$ cat config.mk
export PLATFORM = ihp-sg13g2
export DESIGN_NAME = axil_mem_responder_flat
export DESIGN_NICKNAME = d
export VERILOG_FILES = /design/src/rtl/axil_mem_responder_if.sv /design/src/rtl/axil_mem_responder.sv /design/src/flat_wrapper.sv
export SDC_FILE = /design/constraint.sdc
export NUM_CORES = 1
export LEC_CHECK = 0
export BUFFER_PORTS_ARGS = -buffer_cell sg13g2_buf_2
export CAP_MARGIN = 20
export CORE_MARGIN = 22
export CORE_UTILIZATION = 50
export CTS_BUF_LIST = sg13g2_buf_4 sg13g2_buf_8
export DETAILED_ROUTE_END_ITERATION = 8
export GPL_TIMING_DRIVEN = 0
export PLACE_DENSITY = 0.81
export SLEW_MARGIN = 20
export SYNTH_ARGS = -nofsm -noshare
export SYNTH_HDL_FRONTEND = slang
export SYNTH_SLANG_ARGS = --single-unit
export TNS_END_PERCENT = 20
$ cat constraint.sdc
create_clock -name clk -period 5.87 [get_ports clk]
set_input_delay 1.174 -clock clk [delete_from_list [all_inputs] [get_ports clk]]
set_output_delay 1.174 -clock clk [all_outputs]
set_load 0.01 [all_outputs]
$ cat src/rtl/axil_mem_responder_if.sv
// AXI4-Lite slave channels plus the single-beat memory request/response bus.
interface axil_mem_responder_if;
    logic [31:0] s_araddr;
    logic        s_arready;
    logic        s_arvalid;
    logic [2:0]  s_arprot;
    logic [31:0] s_rdata;
    logic        s_rready;
    logic [1:0]  s_rresp;
    logic        s_rvalid;
    logic [31:0] s_awaddr;
    logic        s_awready;
    logic        s_awvalid;
    logic [2:0]  s_awprot;
    logic [31:0] s_wdata;
    logic        s_wready;
    logic [3:0]  s_wstrb;
    logic        s_wvalid;
    logic        s_bready;
    logic [1:0]  s_bresp;
    logic        s_bvalid;
    logic        mem_request_enable;
    logic        mem_mode;
    logic [31:0] mem_addr;
    logic [31:0] mem_wdata;
    logic [3:0]  mem_wstrb;
    logic        mem_response_enable;
    logic [31:0] mem_data;

    modport slave (
        input  s_araddr, s_arvalid, s_arprot, s_rready,
        input  s_awaddr, s_awvalid, s_awprot,
        input  s_wdata, s_wstrb, s_wvalid, s_bready,
        output s_arready, s_rdata, s_rresp, s_rvalid,
        output s_awready, s_wready, s_bresp, s_bvalid,
        output mem_request_enable, mem_mode, mem_addr,
        output mem_wdata, mem_wstrb,
        input  mem_response_enable, mem_data
    );

    modport master (
        output s_araddr, s_arvalid, s_arprot, s_rready,
        output s_awaddr, s_awvalid, s_awprot,
        output s_wdata, s_wstrb, s_wvalid, s_bready,
        input  s_arready, s_rdata, s_rresp, s_rvalid,
        input  s_awready, s_wready, s_bresp, s_bvalid,
        input  mem_request_enable, mem_mode, mem_addr,
        input  mem_wdata, mem_wstrb,
        output mem_response_enable, mem_data
    );
endinterface

$ cat src/rtl/axil_mem_responder.sv
// AXI4-Lite slave turning each read/write into one memory request pulse.
// Optional AXIL_RESP_TIMEOUT_EN adds a SLVERR timeout on the memory response.
module axil_mem_responder #(
    parameter logic [31:0] ADDR_BASE      = 32'h0000_0000,
    parameter logic [31:0] ADDR_MASK      = 32'hFF00_0000,
    parameter int unsigned TIMEOUT_CYCLES = 1024
) (
    input logic                 clk,
    input logic                 rst,
    axil_mem_responder_if.slave bus
);

    typedef enum logic [2:0] {
        IDLE, WR_COLLECT, MEM_RD, MEM_WR, RESP_R, RESP_B
    } state_t;

    state_t      state;
    logic        aw_rdy, w_rdy, ar_rdy;
    logic        aw_got, w_got;
    logic [31:0] awaddr_q, wdata_q;
    logic [3:0]  wstrb_q;
    logic        rvalid, bvalid;
    logic [31:0] rdata;
    logic [1:0]  rresp, bresp;
    logic        req, mode;
    logic [31:0] maddr, mwdata;
    logic [3:0]  mwstrb;

    logic        aw_hs, w_hs, ar_hs, wr_done, wr_part;
    logic [31:0] wr_addr, wr_data;
    logic [3:0]  wr_strb;
    logic        mem_done;
    logic [1:0]  done_resp;
    logic [31:0] done_data;

    function automatic logic in_window(input logic [31:0] a);
        return (a & ADDR_MASK) == (ADDR_BASE & ADDR_MASK);
    endfunction

    // A pending write on either channel holds AR off in the same cycle.
    assign bus.s_arready = ar_rdy & ~(bus.s_awvalid | bus.s_wvalid);
    assign bus.s_awready = aw_rdy;
    assign bus.s_wready  = w_rdy;
    assign bus.s_rvalid  = rvalid;
    assign bus.s_rdata   = rdata;
    assign bus.s_rresp   = rresp;
    assign bus.s_bvalid  = bvalid;
    assign bus.s_bresp   = bresp;
    assign bus.mem_request_enable = req;
    assign bus.mem_mode  = mode;
    assign bus.mem_addr  = maddr;
    assign bus.mem_wdata = mwdata;
    assign bus.mem_wstrb = mwstrb;

    logic unused_prot;
    assign unused_prot = ^{bus.s_arprot, bus.s_awprot};

    assign aw_hs   = bus.s_awvalid & aw_rdy;
    assign w_hs    = bus.s_wvalid & w_rdy;
    assign ar_hs   = bus.s_arvalid & bus.s_arready;
    assign wr_addr = aw_hs ? bus.s_awaddr : awaddr_q;
    assign wr_data = w_hs ? bus.s_wdata : wdata_q;
    assign wr_strb = w_hs ? bus.s_wstrb : wstrb_q;
    assign wr_done = (aw_hs | aw_got) & (w_hs | w_got);
    assign wr_part = aw_hs | w_hs | aw_got | w_got;

`ifdef AXIL_RESP_TIMEOUT_EN
    localparam int CW = $clog2(TIMEOUT_CYCLES + 1);
    logic [CW-1:0] tmo_cnt;
    logic          in_mem, resp_hit, tmo_hit;

    assign in_mem   = (state == MEM_RD) || (state == MEM_WR);
    assign resp_hit = in_mem & ~req & bus.mem_response_enable;
    assign tmo_hit  = in_mem & ~req &
                      (tmo_cnt == CW'(TIMEOUT_CYCLES - 1));

    always_ff @(posedge clk or posedge rst) begin
        if (rst) begin
            tmo_cnt <= '0;
        end else if (in_mem && !req) begin
            tmo_cnt <= tmo_cnt + 1'b1;
        end else begin
            tmo_cnt <= '0;
        end
    end

    // A real response in the final cycle still beats the timeout.
    always_comb begin
        mem_done  = resp_hit | tmo_hit;
        done_resp = resp_hit ? 2'b00 : 2'b10;
        done_data = resp_hit ? bus.mem_data : 32'h0;
    end
`else
    always_comb begin
        mem_done  = ~req & bus.mem_response_enable;
        done_resp = 2'b00;
        done_data = bus.mem_data;
    end
`endif

    always_ff @(posedge clk or posedge rst) begin
        if (rst) begin
            state    <= IDLE;
            aw_rdy   <= 1'b0;
            w_rdy    <= 1'b0;
            ar_rdy   <= 1'b0;
            aw_got   <= 1'b0;
            w_got    <= 1'b0;
            awaddr_q <= '0;
            wdata_q  <= '0;
            wstrb_q  <= '0;
            rvalid   <= 1'b0;
            rdata    <= '0;
            rresp    <= '0;
            bvalid   <= 1'b0;
            bresp    <= '0;
            req      <= 1'b0;
            mode     <= 1'b0;
            maddr    <= '0;
            mwdata   <= '0;
            mwstrb   <= '0;
        end else begin
            req <= 1'b0;
            unique case (state)
                IDLE, WR_COLLECT: begin
                    if (aw_hs) begin
                        awaddr_q <= bus.s_awaddr;
                        aw_got   <= 1'b1;
                    end
                    if (w_hs) begin
                        wdata_q <= bus.s_wdata;
                        wstrb_q <= bus.s_wstrb;
                        w_got   <= 1'b1;
                    end
                    if (wr_done) begin
                        aw_rdy <= 1'b0;
                        w_rdy  <= 1'b0;
                        ar_rdy <= 1'b0;
                        aw_got <= 1'b0;
                        w_got  <= 1'b0;
                        if (in_window(wr_addr)) begin
                            req    <= 1'b1;
                            mode   <= 1'b1;
                            maddr  <= {wr_addr[31:2], 2'b00};
                            mwdata <= wr_data;
                            mwstrb <= wr_strb;
                            state  <= MEM_WR;
                        end else begin
                            bvalid <= 1'b1;
                            bresp  <= 2'b11;
                            state  <= RESP_B;
                        end
                    end else if (wr_part) begin
                        aw_rdy <= ~(aw_hs | aw_got);
                        w_rdy  <= ~(w_hs | w_got);
                        ar_rdy <= 1'b0;
                        state  <= WR_COLLECT;
                    end else if (ar_hs) begin
                        aw_rdy <= 1'b0;
                        w_rdy  <= 1'b0;
                        ar_rdy <= 1'b0;
                        if (in_window(bus.s_araddr)) begin
                            req    <= 1'b1;
                            mode   <= 1'b0;
                            maddr  <= {bus.s_araddr[31:2], 2'b00};
                            mwdata <= '0;
                            mwstrb <= '0;
                            state  <= MEM_RD;
                        end else begin
                            rvalid <= 1'b1;
                            rdata  <= '0;
                            rresp  <= 2'b11;
                            state  <= RESP_R;
                        end
                    end else begin
                        aw_rdy <= 1'b1;
                        w_rdy  <= 1'b1;
                        ar_rdy <= 1'b1;
                    end
                end
                MEM_RD, MEM_WR: begin
                    if (mem_done) begin
                        mode   <= 1'b0;
                        maddr  <= '0;
                        mwdata <= '0;
                        mwstrb <= '0;
                        if (state == MEM_RD) begin
                            rvalid <= 1'b1;
                            rdata  <= done_data;
                            rresp  <= done_resp;
                            state  <= RESP_R;
                        end else begin
                            bvalid <= 1'b1;
                            bresp  <= done_resp;
                            state  <= RESP_B;
                        end
                    end
                end
                RESP_R: begin
                    if (bus.s_rready) begin
                        rvalid <= 1'b0;
                        rdata  <= '0;
                        rresp  <= '0;
                        aw_rdy <= 1'b1;
                        w_rdy  <= 1'b1;
                        ar_rdy <= 1'b1;
                        state  <= IDLE;
                    end
                end
                RESP_B: begin
                    if (bus.s_bready) begin
                        bvalid <= 1'b0;
                        bresp  <= '0;
                        aw_rdy <= 1'b1;
                        w_rdy  <= 1'b1;
                        ar_rdy <= 1'b1;
                        state  <= IDLE;
                    end
                end
                default: state <= IDLE;
            endcase
        end
    end

endmodule

$ cat src/flat_wrapper.sv
// flat-port wrapper written by rule: the top's interface ports become plain ports
module axil_mem_responder_flat 
#(
    parameter logic [31:0] ADDR_BASE      = 32'h0000_0000,
    parameter logic [31:0] ADDR_MASK      = 32'hFF00_0000,
    parameter int unsigned TIMEOUT_CYCLES = 1024
)
  (clk, rst, bus_s_araddr, bus_s_arvalid, bus_s_arprot, bus_s_rready, bus_s_awaddr, bus_s_awvalid, bus_s_awprot, bus_s_wdata, bus_s_wstrb, bus_s_wvalid, bus_s_bready, bus_s_arready, bus_s_rdata, bus_s_rresp, bus_s_rvalid, bus_s_awready, bus_s_wready, bus_s_bresp, bus_s_bvalid, bus_mem_request_enable, bus_mem_mode, bus_mem_addr, bus_mem_wdata, bus_mem_wstrb, bus_mem_response_enable, bus_mem_data);
  axil_mem_responder_if bus_i ();
  input logic clk;
  input logic rst;
  input wire logic [$bits(bus_i.s_araddr)-1:0] bus_s_araddr;
  input wire logic [$bits(bus_i.s_arvalid)-1:0] bus_s_arvalid;
  input wire logic [$bits(bus_i.s_arprot)-1:0] bus_s_arprot;
  input wire logic [$bits(bus_i.s_rready)-1:0] bus_s_rready;
  input wire logic [$bits(bus_i.s_awaddr)-1:0] bus_s_awaddr;
  input wire logic [$bits(bus_i.s_awvalid)-1:0] bus_s_awvalid;
  input wire logic [$bits(bus_i.s_awprot)-1:0] bus_s_awprot;
  input wire logic [$bits(bus_i.s_wdata)-1:0] bus_s_wdata;
  input wire logic [$bits(bus_i.s_wstrb)-1:0] bus_s_wstrb;
  input wire logic [$bits(bus_i.s_wvalid)-1:0] bus_s_wvalid;
  input wire logic [$bits(bus_i.s_bready)-1:0] bus_s_bready;
  output wire logic [$bits(bus_i.s_arready)-1:0] bus_s_arready;
  output wire logic [$bits(bus_i.s_rdata)-1:0] bus_s_rdata;
  output wire logic [$bits(bus_i.s_rresp)-1:0] bus_s_rresp;
  output wire logic [$bits(bus_i.s_rvalid)-1:0] bus_s_rvalid;
  output wire logic [$bits(bus_i.s_awready)-1:0] bus_s_awready;
  output wire logic [$bits(bus_i.s_wready)-1:0] bus_s_wready;
  output wire logic [$bits(bus_i.s_bresp)-1:0] bus_s_bresp;
  output wire logic [$bits(bus_i.s_bvalid)-1:0] bus_s_bvalid;
  output wire logic [$bits(bus_i.mem_request_enable)-1:0] bus_mem_request_enable;
  output wire logic [$bits(bus_i.mem_mode)-1:0] bus_mem_mode;
  output wire logic [$bits(bus_i.mem_addr)-1:0] bus_mem_addr;
  output wire logic [$bits(bus_i.mem_wdata)-1:0] bus_mem_wdata;
  output wire logic [$bits(bus_i.mem_wstrb)-1:0] bus_mem_wstrb;
  input wire logic [$bits(bus_i.mem_response_enable)-1:0] bus_mem_response_enable;
  input wire logic [$bits(bus_i.mem_data)-1:0] bus_mem_data;
  assign bus_i.s_araddr = bus_s_araddr;
  assign bus_i.s_arvalid = bus_s_arvalid;
  assign bus_i.s_arprot = bus_s_arprot;
  assign bus_i.s_rready = bus_s_rready;
  assign bus_i.s_awaddr = bus_s_awaddr;
  assign bus_i.s_awvalid = bus_s_awvalid;
  assign bus_i.s_awprot = bus_s_awprot;
  assign bus_i.s_wdata = bus_s_wdata;
  assign bus_i.s_wstrb = bus_s_wstrb;
  assign bus_i.s_wvalid = bus_s_wvalid;
  assign bus_i.s_bready = bus_s_bready;
  assign bus_s_arready = bus_i.s_arready;
  assign bus_s_rdata = bus_i.s_rdata;
  assign bus_s_rresp = bus_i.s_rresp;
  assign bus_s_rvalid = bus_i.s_rvalid;
  assign bus_s_awready = bus_i.s_awready;
  assign bus_s_wready = bus_i.s_wready;
  assign bus_s_bresp = bus_i.s_bresp;
  assign bus_s_bvalid = bus_i.s_bvalid;
  assign bus_mem_request_enable = bus_i.mem_request_enable;
  assign bus_mem_mode = bus_i.mem_mode;
  assign bus_mem_addr = bus_i.mem_addr;
  assign bus_mem_wdata = bus_i.mem_wdata;
  assign bus_mem_wstrb = bus_i.mem_wstrb;
  assign bus_i.mem_response_enable = bus_mem_response_enable;
  assign bus_i.mem_data = bus_mem_data;
  axil_mem_responder #(.ADDR_BASE(ADDR_BASE), .ADDR_MASK(ADDR_MASK), .TIMEOUT_CYCLES(TIMEOUT_CYCLES)) u_core (.clk(clk), .rst(rst), .bus(bus_i));
endmodule
==> summary by stage, run 1 <==
Synth
The netlist area before placement is 15400 sq um. Counting flops and latches in the post-synthesis netlist gives approximately 180. After technology mapping, the gate count stands at just over 700. In this run the mean area of a mapped cell was about 21 sq um. The count of distinct cell types in the synthesized netlist is 33.

The register area share after synthesis is 56.7%. The Yosys warning count is 1.

Setup path
Data on the critical path is required at its endpoint by slightly above 6 ns. The worst register-to-register path begins at u_core.bus.s_awready. The critical path startpoint is bus_s_awaddr[30]. The worst setup path is launched from a primary input.

Data on the critical path arrives at its endpoint at 3.10 ns. The endpoint class of the critical path is a register. The start-to-end type of the worst setup path is in -> reg. The maximum fanout count along the critical path is 8.

Floorplan
Once the floorplan was initialized, standard cells occupied between 50% and 60% of the core. The number of tapcells is 0. The floorplan has between 40 and 50 rows. In this run the horizontal extent of the chip is between 200 and 250 um.

In this run the standard cell core region covers about 30000 sq um. The number of ports placed on the die boundary is around 260. The die outline area is a little under 50000 sq um. The die is 219 um tall.

Pwr
The leakage power summed over all cells is ~850 nW. The sequential group share of total power is between 40% and 50%. The internal power contribution is between 0.003 and 0.004 W. The clock network accounts for 19.9% of the total power. Per report_power, the combinational group accounts for 31.8% of the total.

For this design the ratio of total power to cell area is between 200 and 300 nW/um^2. IR analysis of the VDD net gives a maximum drop of 3190 uV. The fraction of power spent switching nets is 23.8%. The power dissipated by switching net loads is about 0.0012 W.

Run status
The run finished, with violations left. The checks that failed: fanout limit.

Clock network
Clock-pin slew was measured on the worst setup and hold paths at 0.03 ns. The number of clock sinks is ~180. TritonCTS built the clock tree. The clock latency at the later pin of the worst-skew pair is approximately 0.30 ns. The H-tree generated during clock tree synthesis spans 5 levels.

The buffer count from post-CTS setup fixing is 0. The post-cts sizing count is 0. The hold buffer count at CTS is 0. Clock tree synthesis selected as its root buffer the cell sg13g2_buf_8. Buffers inserted during clock tree synthesis total just under 50.

The worst-case clock buffer depth is 3.

Min path
In this run the worst hold path is classified as reg -> reg. The hold path startpoint is u_core.bus.mem_addr[24].

STA
The count of final hold-check violations is 0. The worst-case clock skew is around 0.0066 ns. The actual slew at the worst max-slew pin is between 0.4 and 0.5 ns. The worst hold slack is about 0.27 ns.

Setup repair after global routing left no endpoint under its margin. The max-fanout violation count was 1. The number of endpoints failing setup at the final stage is 0.

In the final timing run, aggregate negative setup slack is 0 ns. The ratio of final minimum period to clock period is between 40% and 50%. Once routing completed, OpenROAD measured the worst setup slack at approximately 3.0 ns.

The maximum frequency from static timing analysis is ~340 MHz. The worst-case headroom to the max-slew limit is approximately 84%. Subtracting the final worst setup slack from the clock period gives just under 3 ns. The final max-slew violation count is 0.

Cells and area
From synthesis to final layout, the design area changed by 26.0%. The count of filler cells inserted in the layout is about 1500. Of the cells placed in the final design, the portion with a size suffix greater than 1 is 29.7%. The final design instance area without fill is 19400 sq um.

The number of antenna diodes is 0. The final net count is about 1200. The final core area utilization is a little under two thirds.

Drt
The highest metal layer with signal wires is Metal5. The routed length per placed instance is 32.1 um. For this run, design rule violations remaining after detail routing come to 0. The detailed router placed ~6500 vias in this run. The routed design uses approximately 17000 um of Metal3 wire.

In the final routing, the length of wire on Metal2 measures 17700 um. The mean number of vias per cell is 5.86. The detailed-routed wire length on Metal4 is between 800 and 900 um. In this run the remaining antenna-violating nets after routing total 0. The number of DRC violations after detailed-routing iteration 0 is about 260. Wires add up to 35400 um. The first detailed-routing pass took 5 iterations.

Global routing
The global-route congestion overflow total is 0. The initial antenna violation count was 0. Entering global routing, the biggest net connects 17 pins. The via count of the first global-routing pass is 7073. The first global-routing pass estimated around 53000 um of wire. For this run, the total global-route usage over all layers was measured as under 10%.

Place
At the placement stage, the worst setup path has a slack of 2.59 ns. Summed over all nets, the half-perimeter wirelength after detailed placement is around 28000 um. Buffers placed on the I/O ports in this run total 244.

Once placement finished, the instance area stood at 18100 sq um. The final weighted congestion in routability-driven placement is between 0.5 and 0.6.

Job
The tool flagged a number of max-cap violations equal to 0.
==> state kept, by name, indices dropped and copies added, names as in the netlist <==
register	count
u_core.w_got	1
u_core.awaddr_q	30
u_core.ar_rdy	1
u_core.bus.s_bvalid	1
u_core.wdata_q	32
u_core.aw_got	1
u_core.bus.s_rvalid	1
u_core.bus.s_awready	1
u_core.state	3
u_core.bus.s_rdata	32
u_core.bus.mem_mode	1
u_core.wstrb_q	4
u_core.bus.mem_addr	30
u_core.bus.s_wready	1
u_core.bus.s_bresp	1
u_core.bus.s_rresp	1
u_core.bus.mem_wdata	32
u_core.bus.mem_request_enable	1
u_core.bus.mem_wstrb	4
==> Yosys cell counts <==
master           number  area [sq um]
sg13g2_a21oi_1       43           390
sg13g2_a22oi_1        5          54.2
sg13g2_or2_1          3          27.2
sg13g2_nand2_2        1          10.9
sg13g2_a21o_1         3          38.1
sg13g2_and3_1         1          12.7
sg13g2_buf_16         4           181
sg13g2_nor3_1        24           218
sg13g2_nor2_1        49           356
sg13g2_o21ai_1        9          81.6
sg13g2_tielo          1          7.26
sg13g2_or3_1          2          25.4
sg13g2_buf_2          3          27.2
sg13g2_or3_2          1          14.5
sg13g2_nand2_1       82           595
sg13g2_mux2_1       175          3180
sg13g2_nor4_1         7          76.2
sg13g2_nand2b_1       3          27.2
sg13g2_or2_2          2          21.8
sg13g2_nor2b_1       13           118
sg13g2_nand4_1        2          21.8
sg13g2_dfrbpq_1     178          8720
sg13g2_nor2_2         1          10.9
sg13g2_nor3_2         1          16.3
sg13g2_buf_1         35           254
sg13g2_buf_4          1          14.5
sg13g2_inv_1          8          43.5
sg13g2_a221oi_1       1          14.5
sg13g2_nand3_1        3          27.2
sg13g2_a21oi_2        2          29.0
sg13g2_and2_1        38           345
sg13g2_buf_8         11           259
sg13g2_mux2_2         8           160
==> power by group through the flow <==
stage	clock network (W)	registers (W)	logic [W]
after floorplan	0	0.00239	0.00109
after global placement	0	0.00239	0.00147
after detailed placement	0	0.00238	0.00157
after CTS	0.000985	0.00237	0.00157
after global routing	0.00104	0.00240	0.00169
final	0.000976	0.00237	0.00156
==> cell type report <==
cell class / instances / area (sq um) / share of cell area [%]
tie: 2 / 14.5 / 0.0749
sequential: 178 / 8720 / 45.0
clock inverter: 14 / 76.2 / 0.393
inverter: 8 / 43.5 / 0.225
clock buffer: 49 / 1160 / 5.97
timing repair buffer: 319 / 2760 / 14.2
buffer: 54 / 737 / 3.80
multi-input combinational: 479 / 5870 / 30.3
==> layer usage <==
metal   GRT usage, %  vias to the layer above
Metal5             0                        -
Metal4         0.111                        2
Metal3          16.6                      126
Metal2          23.1                     2970
Metal1             -                     3363
==> cells in the final DEF, fill, tap and decap left out, drive strengths merged <==
cell type | synthesis | final
nand2b | 3 | 3
tielo | 1 | 2
dfrbpq | 178 | 178
nand4 | 2 | 2
nor2b | 13 | 13
nor4 | 7 | 7
mux2 | 183 | 183
and3 | 1 | 1
nor3 | 25 | 25
and2 | 38 | 38
nand3 | 3 | 3
buf | 54 | 422
o21ai | 9 | 9
or2 | 5 | 5
a21o | 3 | 3
nor2 | 50 | 50
a21oi | 45 | 45
inv | 8 | 22
nand2 | 83 | 83
a22oi | 5 | 5
or3 | 3 | 3
a221oi | 1 | 1
==> final timing paths <==
path | end | depth (start not counted) | slack (ns)
worst max register to register | u_core.bus.mem_addr[7] | 11 | 3.68
worst min-delay path | u_core.bus.mem_addr[24] | 1 | 0.27
worst max-delay path | u_core.bus.mem_addr[7] | 11 | 2.95
max in group asynchronous | u_core.bus.s_rdata[7] | 6 | 3.86
min in group asynchronous | u_core.state[2] | 3 | 1.32
worst min register to register | u_core.bus.mem_addr[24] | 1 | 0.27
==> metrics by stage <==
stage | power (W) | std cells
finish | 0.00491 | 1103
global route | 0.00513 | 1103
CTS | 0.00493 | 1103
detailed placement | 0.00395 | 1040
global placement | 0.00386 | 965
floorplan | 0.00348 | 721
==> worst max-delay path: stages <==
cell and delay [ns]:
sg13g2_buf_2 0.07, sg13g2_nor4_1 0.17, sg13g2_nand4_1 0.25, sg13g2_and2_1 0.14, sg13g2_a22oi_1 0.12, sg13g2_buf_8 0.13, sg13g2_buf_16 0.07, sg13g2_buf_1 0.33
sg13g2_buf_16 0.17, sg13g2_buf_1 0.24, sg13g2_mux2_2 0.24
==> cell families after synthesis <==
group	after synthesis	share of synthesized area, %
buf+inv	62	5.08
flops	178	56.7
other cells	1	0.0472
mux	183	21.7
compound gates	63	3.95
simple gates	233	12.5
Power figures use the tool's default switching activity.
==> run 2, diff against run 1 <==
Settings changed: CORE_UTILIZATION 50 to 49, PLACE_DENSITY 0.81 to 0.83.
Clock period 5.87 ns to 2.45 ns, I/O delays scaled along.
==> summary by stage, run 2 (synthesized netlist as in run 1, its figures left out) <==
Floorplan
Once the floorplan was initialized, standard cells occupied about 50% of the core. The number of tapcells is 0. 257 I/O pins were placed. In this run the vertical extent of the chip is between 200 and 250 um. The floorplan step defined a core boundary enclosing around 30000 sq um. In this run the horizontal extent of the chip is between 200 and 250 um. In this run the core area contains 46 standard-cell rows. The die outline area is about 49000 sq um.

Drt
The routed length on Metal2 is approximately 18000 um. Wires add up to 35300 um. The detailed-routed wire length on Metal4 is 650 um. Across all layers, the routed design uses between 6000 and 7000 vias. The routed length per placed instance is around 32 um. The post-route DRC violation count is 0.

For this block, the initial DRC count from the detailed router was ~310. The detailed-routing iteration count for the pre-antenna-repair pass is 4. In this run the remaining antenna-violating nets after routing total 0.

The mean number of vias per cell is 5.87. The sum of Metal3 wire segment lengths after detailed routing is 17000 um.

Job
The max capacitance violation total is 0.

STA
The final max-slew violation count was 0. Setup violations remaining at the end of the flow were counted as 0. The time the worst path needs with I/O delays and setup is about 2.3 ns. The max-fanout violation count is 1. The actual slew at the worst max-slew pin is about 0.44 ns. The maximum frequency from static timing analysis is 435 MHz. The count of final hold-check violations is 0. In this run the tightest slew margin relative to its limit is roughly 82%. Across the routed clock network, the largest skew measured is around 0.015 ns. Of the available clock period, the critical path in the final layout requires a little over nine tenths.

Setup repair after global routing left no endpoint under its margin. In the post-route analysis, the smallest setup slack over all paths is ~0.15 ns.

Clock network
The clock passes through at most 3 buffers. The clock tree from TritonCTS is built. The clock latency at the later pin of the worst-skew pair is 0.31 ns. The H-tree generated during clock tree synthesis spans 5 levels. The tree is rooted in a sg13g2_buf_8.

In this run, CTS created clock tree buffers numbering between 40 and 50. The number of clock sinks is 178. The post-cts sizing count is 0.

Clock-pin slew was measured on the worst setup and hold paths at about 0.03 ns. Once the clock tree was built, the setup fixing pass inserted 0 buffers. The hold buffer count at CTS is 0.

Global routing
Global routing used a little under a tenth of the available tracks across all layers. Summed over all layers, the global routing overflow is 0. The via count of the first global-routing pass is between 6000 and 7000. The global-route wire length before repair is approximately 52000 um. The pin count of the biggest net entering global routing is 17. The initial antenna violation count is 0.

Min path
The worst hold path depth is 1. The worst min-delay path class is reg -> reg. The worst hold path begins at u_core.bus.mem_addr[26]. The path with the worst hold slack has its endpoint at u_core.bus.mem_addr[26].

Setup path
For the worst flop-to-flop path, the logic depth is 11. Data on the critical path arrives at its endpoint at around 2.5 ns. The endpoint of the worst-slack reg-to-reg timing path is u_core.bus.mem_addr[16].

Walking the worst path, the cells encountered are buf_2 > nor4_1 > nand4_1 > and2_1 > a22oi_1 > buf_8 > buf_16 > buf_1 > buf_16 > buf_1 > mux2_1. The largest delay contributor family on the critical path is buffers and inverters. The number of buffers and inverters on the critical path is 6. STA classifies the critical path endpoint as a register. The critical path depth is 11. STA classifies the critical path startpoint as a primary input.

Along the worst path, the maximum fanout reaches 8. The setup slack on the worst flop-to-flop path is between 0.2 and 0.3 ns. The setup path with the least slack is of type in -> reg. The standard cell with the maximum stage delay on the critical path is sg13g2_buf_1. The data required time of the critical path is about 2.6 ns. The startpoint of the worst register-to-register path is u_core.bus.s_awready. The largest single stage delay on the critical path is 0.35 ns.

Place
At the end of routability-driven placement, the weighted congestion stood at ~0.59. OpenSTA, run right after detailed placement, puts the worst setup slack at -0.157 ns. The number of cells after detailed placement is 1037.

The HPWL after detailed placement is ~28000 um. The count of buffers added on input and output ports is 244. The cell area after placement is 18100 sq um.

Cells and area
Relative to the synthesized area, the layout overhead comes to 25.9%. Of the cells placed in the final design, the portion with a size suffix greater than 1 is 29.9%. Once layout is done, the placed cells without fillers occupy approximately 19000 sq um. For this run, the number of standard cells in the final layout without fillers is 1100. The leading cell type in the layout, fill and taps excluded is sg13g2_buf_2.

The final core area utilization is 63.0%. The final net count is 1234. The top cell types in the final layout, fill and taps aside, are sg13g2_buf_2, sg13g2_dfrbpq_1, sg13g2_mux2_1.

The repair_antennas step left the layout with diodes totalling 0.

Run status
The flow ran to the end, but the final reports show violations. The checks that failed: fanout limit.

Pwr
The worst-case IR drop observed on VDD is 7700 uV. Dividing total power by cell area gives a power density of slightly above 600 nW/um^2. For this design the static power due to leakage is roughly 860 nW.
run 2: changes by cell type in the layout (fill, tap and decap cells not counted):
| cell | before | now |
|---|---|---|
| sg13g2_buf_1 | 110 | 107 |
| sg13g2_inv_1 | 22 | 21 |
| sg13g2_inv_2 | 0 | 1 |
run 2: cell type report:
type | count | area [sq um]
sequential | 178 | 8720
tie | 2 | 14.5
clock buffer | 49 | 1160
fill | 1497 | 11400
inverter | 8 | 45.4
multi-input combinational | 479 | 5870
buffer | 54 | 737
timing repair buffer | 316 | 2740
clock inverter | 14 | 76.2
run 2: metrics by stage:
| stage | setup TNS (ns) | power [W] | hold slack (ns) |
|---|---|---|---|
| final | 0 | 0.0117 | 0.272 |
| after global routing | 0 | 0.0123 | 0.287 |
| after CTS | 0 | 0.0118 | 0.275 |
| after detailed placement | -2.47 | 0.00945 | 0.267 |
| after global placement | -77.11 | 0.00921 | 0.264 |
| after floorplan | 0 | 0.00830 | 0.279 |
run 2: how the worst max path moves through the flow:
stage | from | end | slack (ns)
final | bus_s_awaddr[30] | u_core.bus.mem_addr[16] | 0.15
after global routing | bus_s_awaddr[30] | u_core.bus.mem_addr[15] | 0.05
after CTS | bus_s_awaddr[30] | u_core.bus.mem_addr[16] | 0.17
after detailed placement | bus_s_awaddr[30] | u_core.bus.mem_addr[13] | -0.16
after global placement | rst | u_core.bus.mem_addr[13] | -0.50
after floorplan | rst | u_core.ar_rdy | 0.21
run 2: routing by layer:
layer / share of wire [%] / GRT usage [%]
Metal5: 0.020 / 0
Metal4: 1.8 / 0.192
Metal3: 48 / 16.1
Metal2: 50 / 22.2
run 2: power by group:
part           switching [W]  internal (W)
clock               0.000861       0.00148
sequential          0.000346       0.00533
combinational        0.00158       0.00214
total                0.00279       0.00895
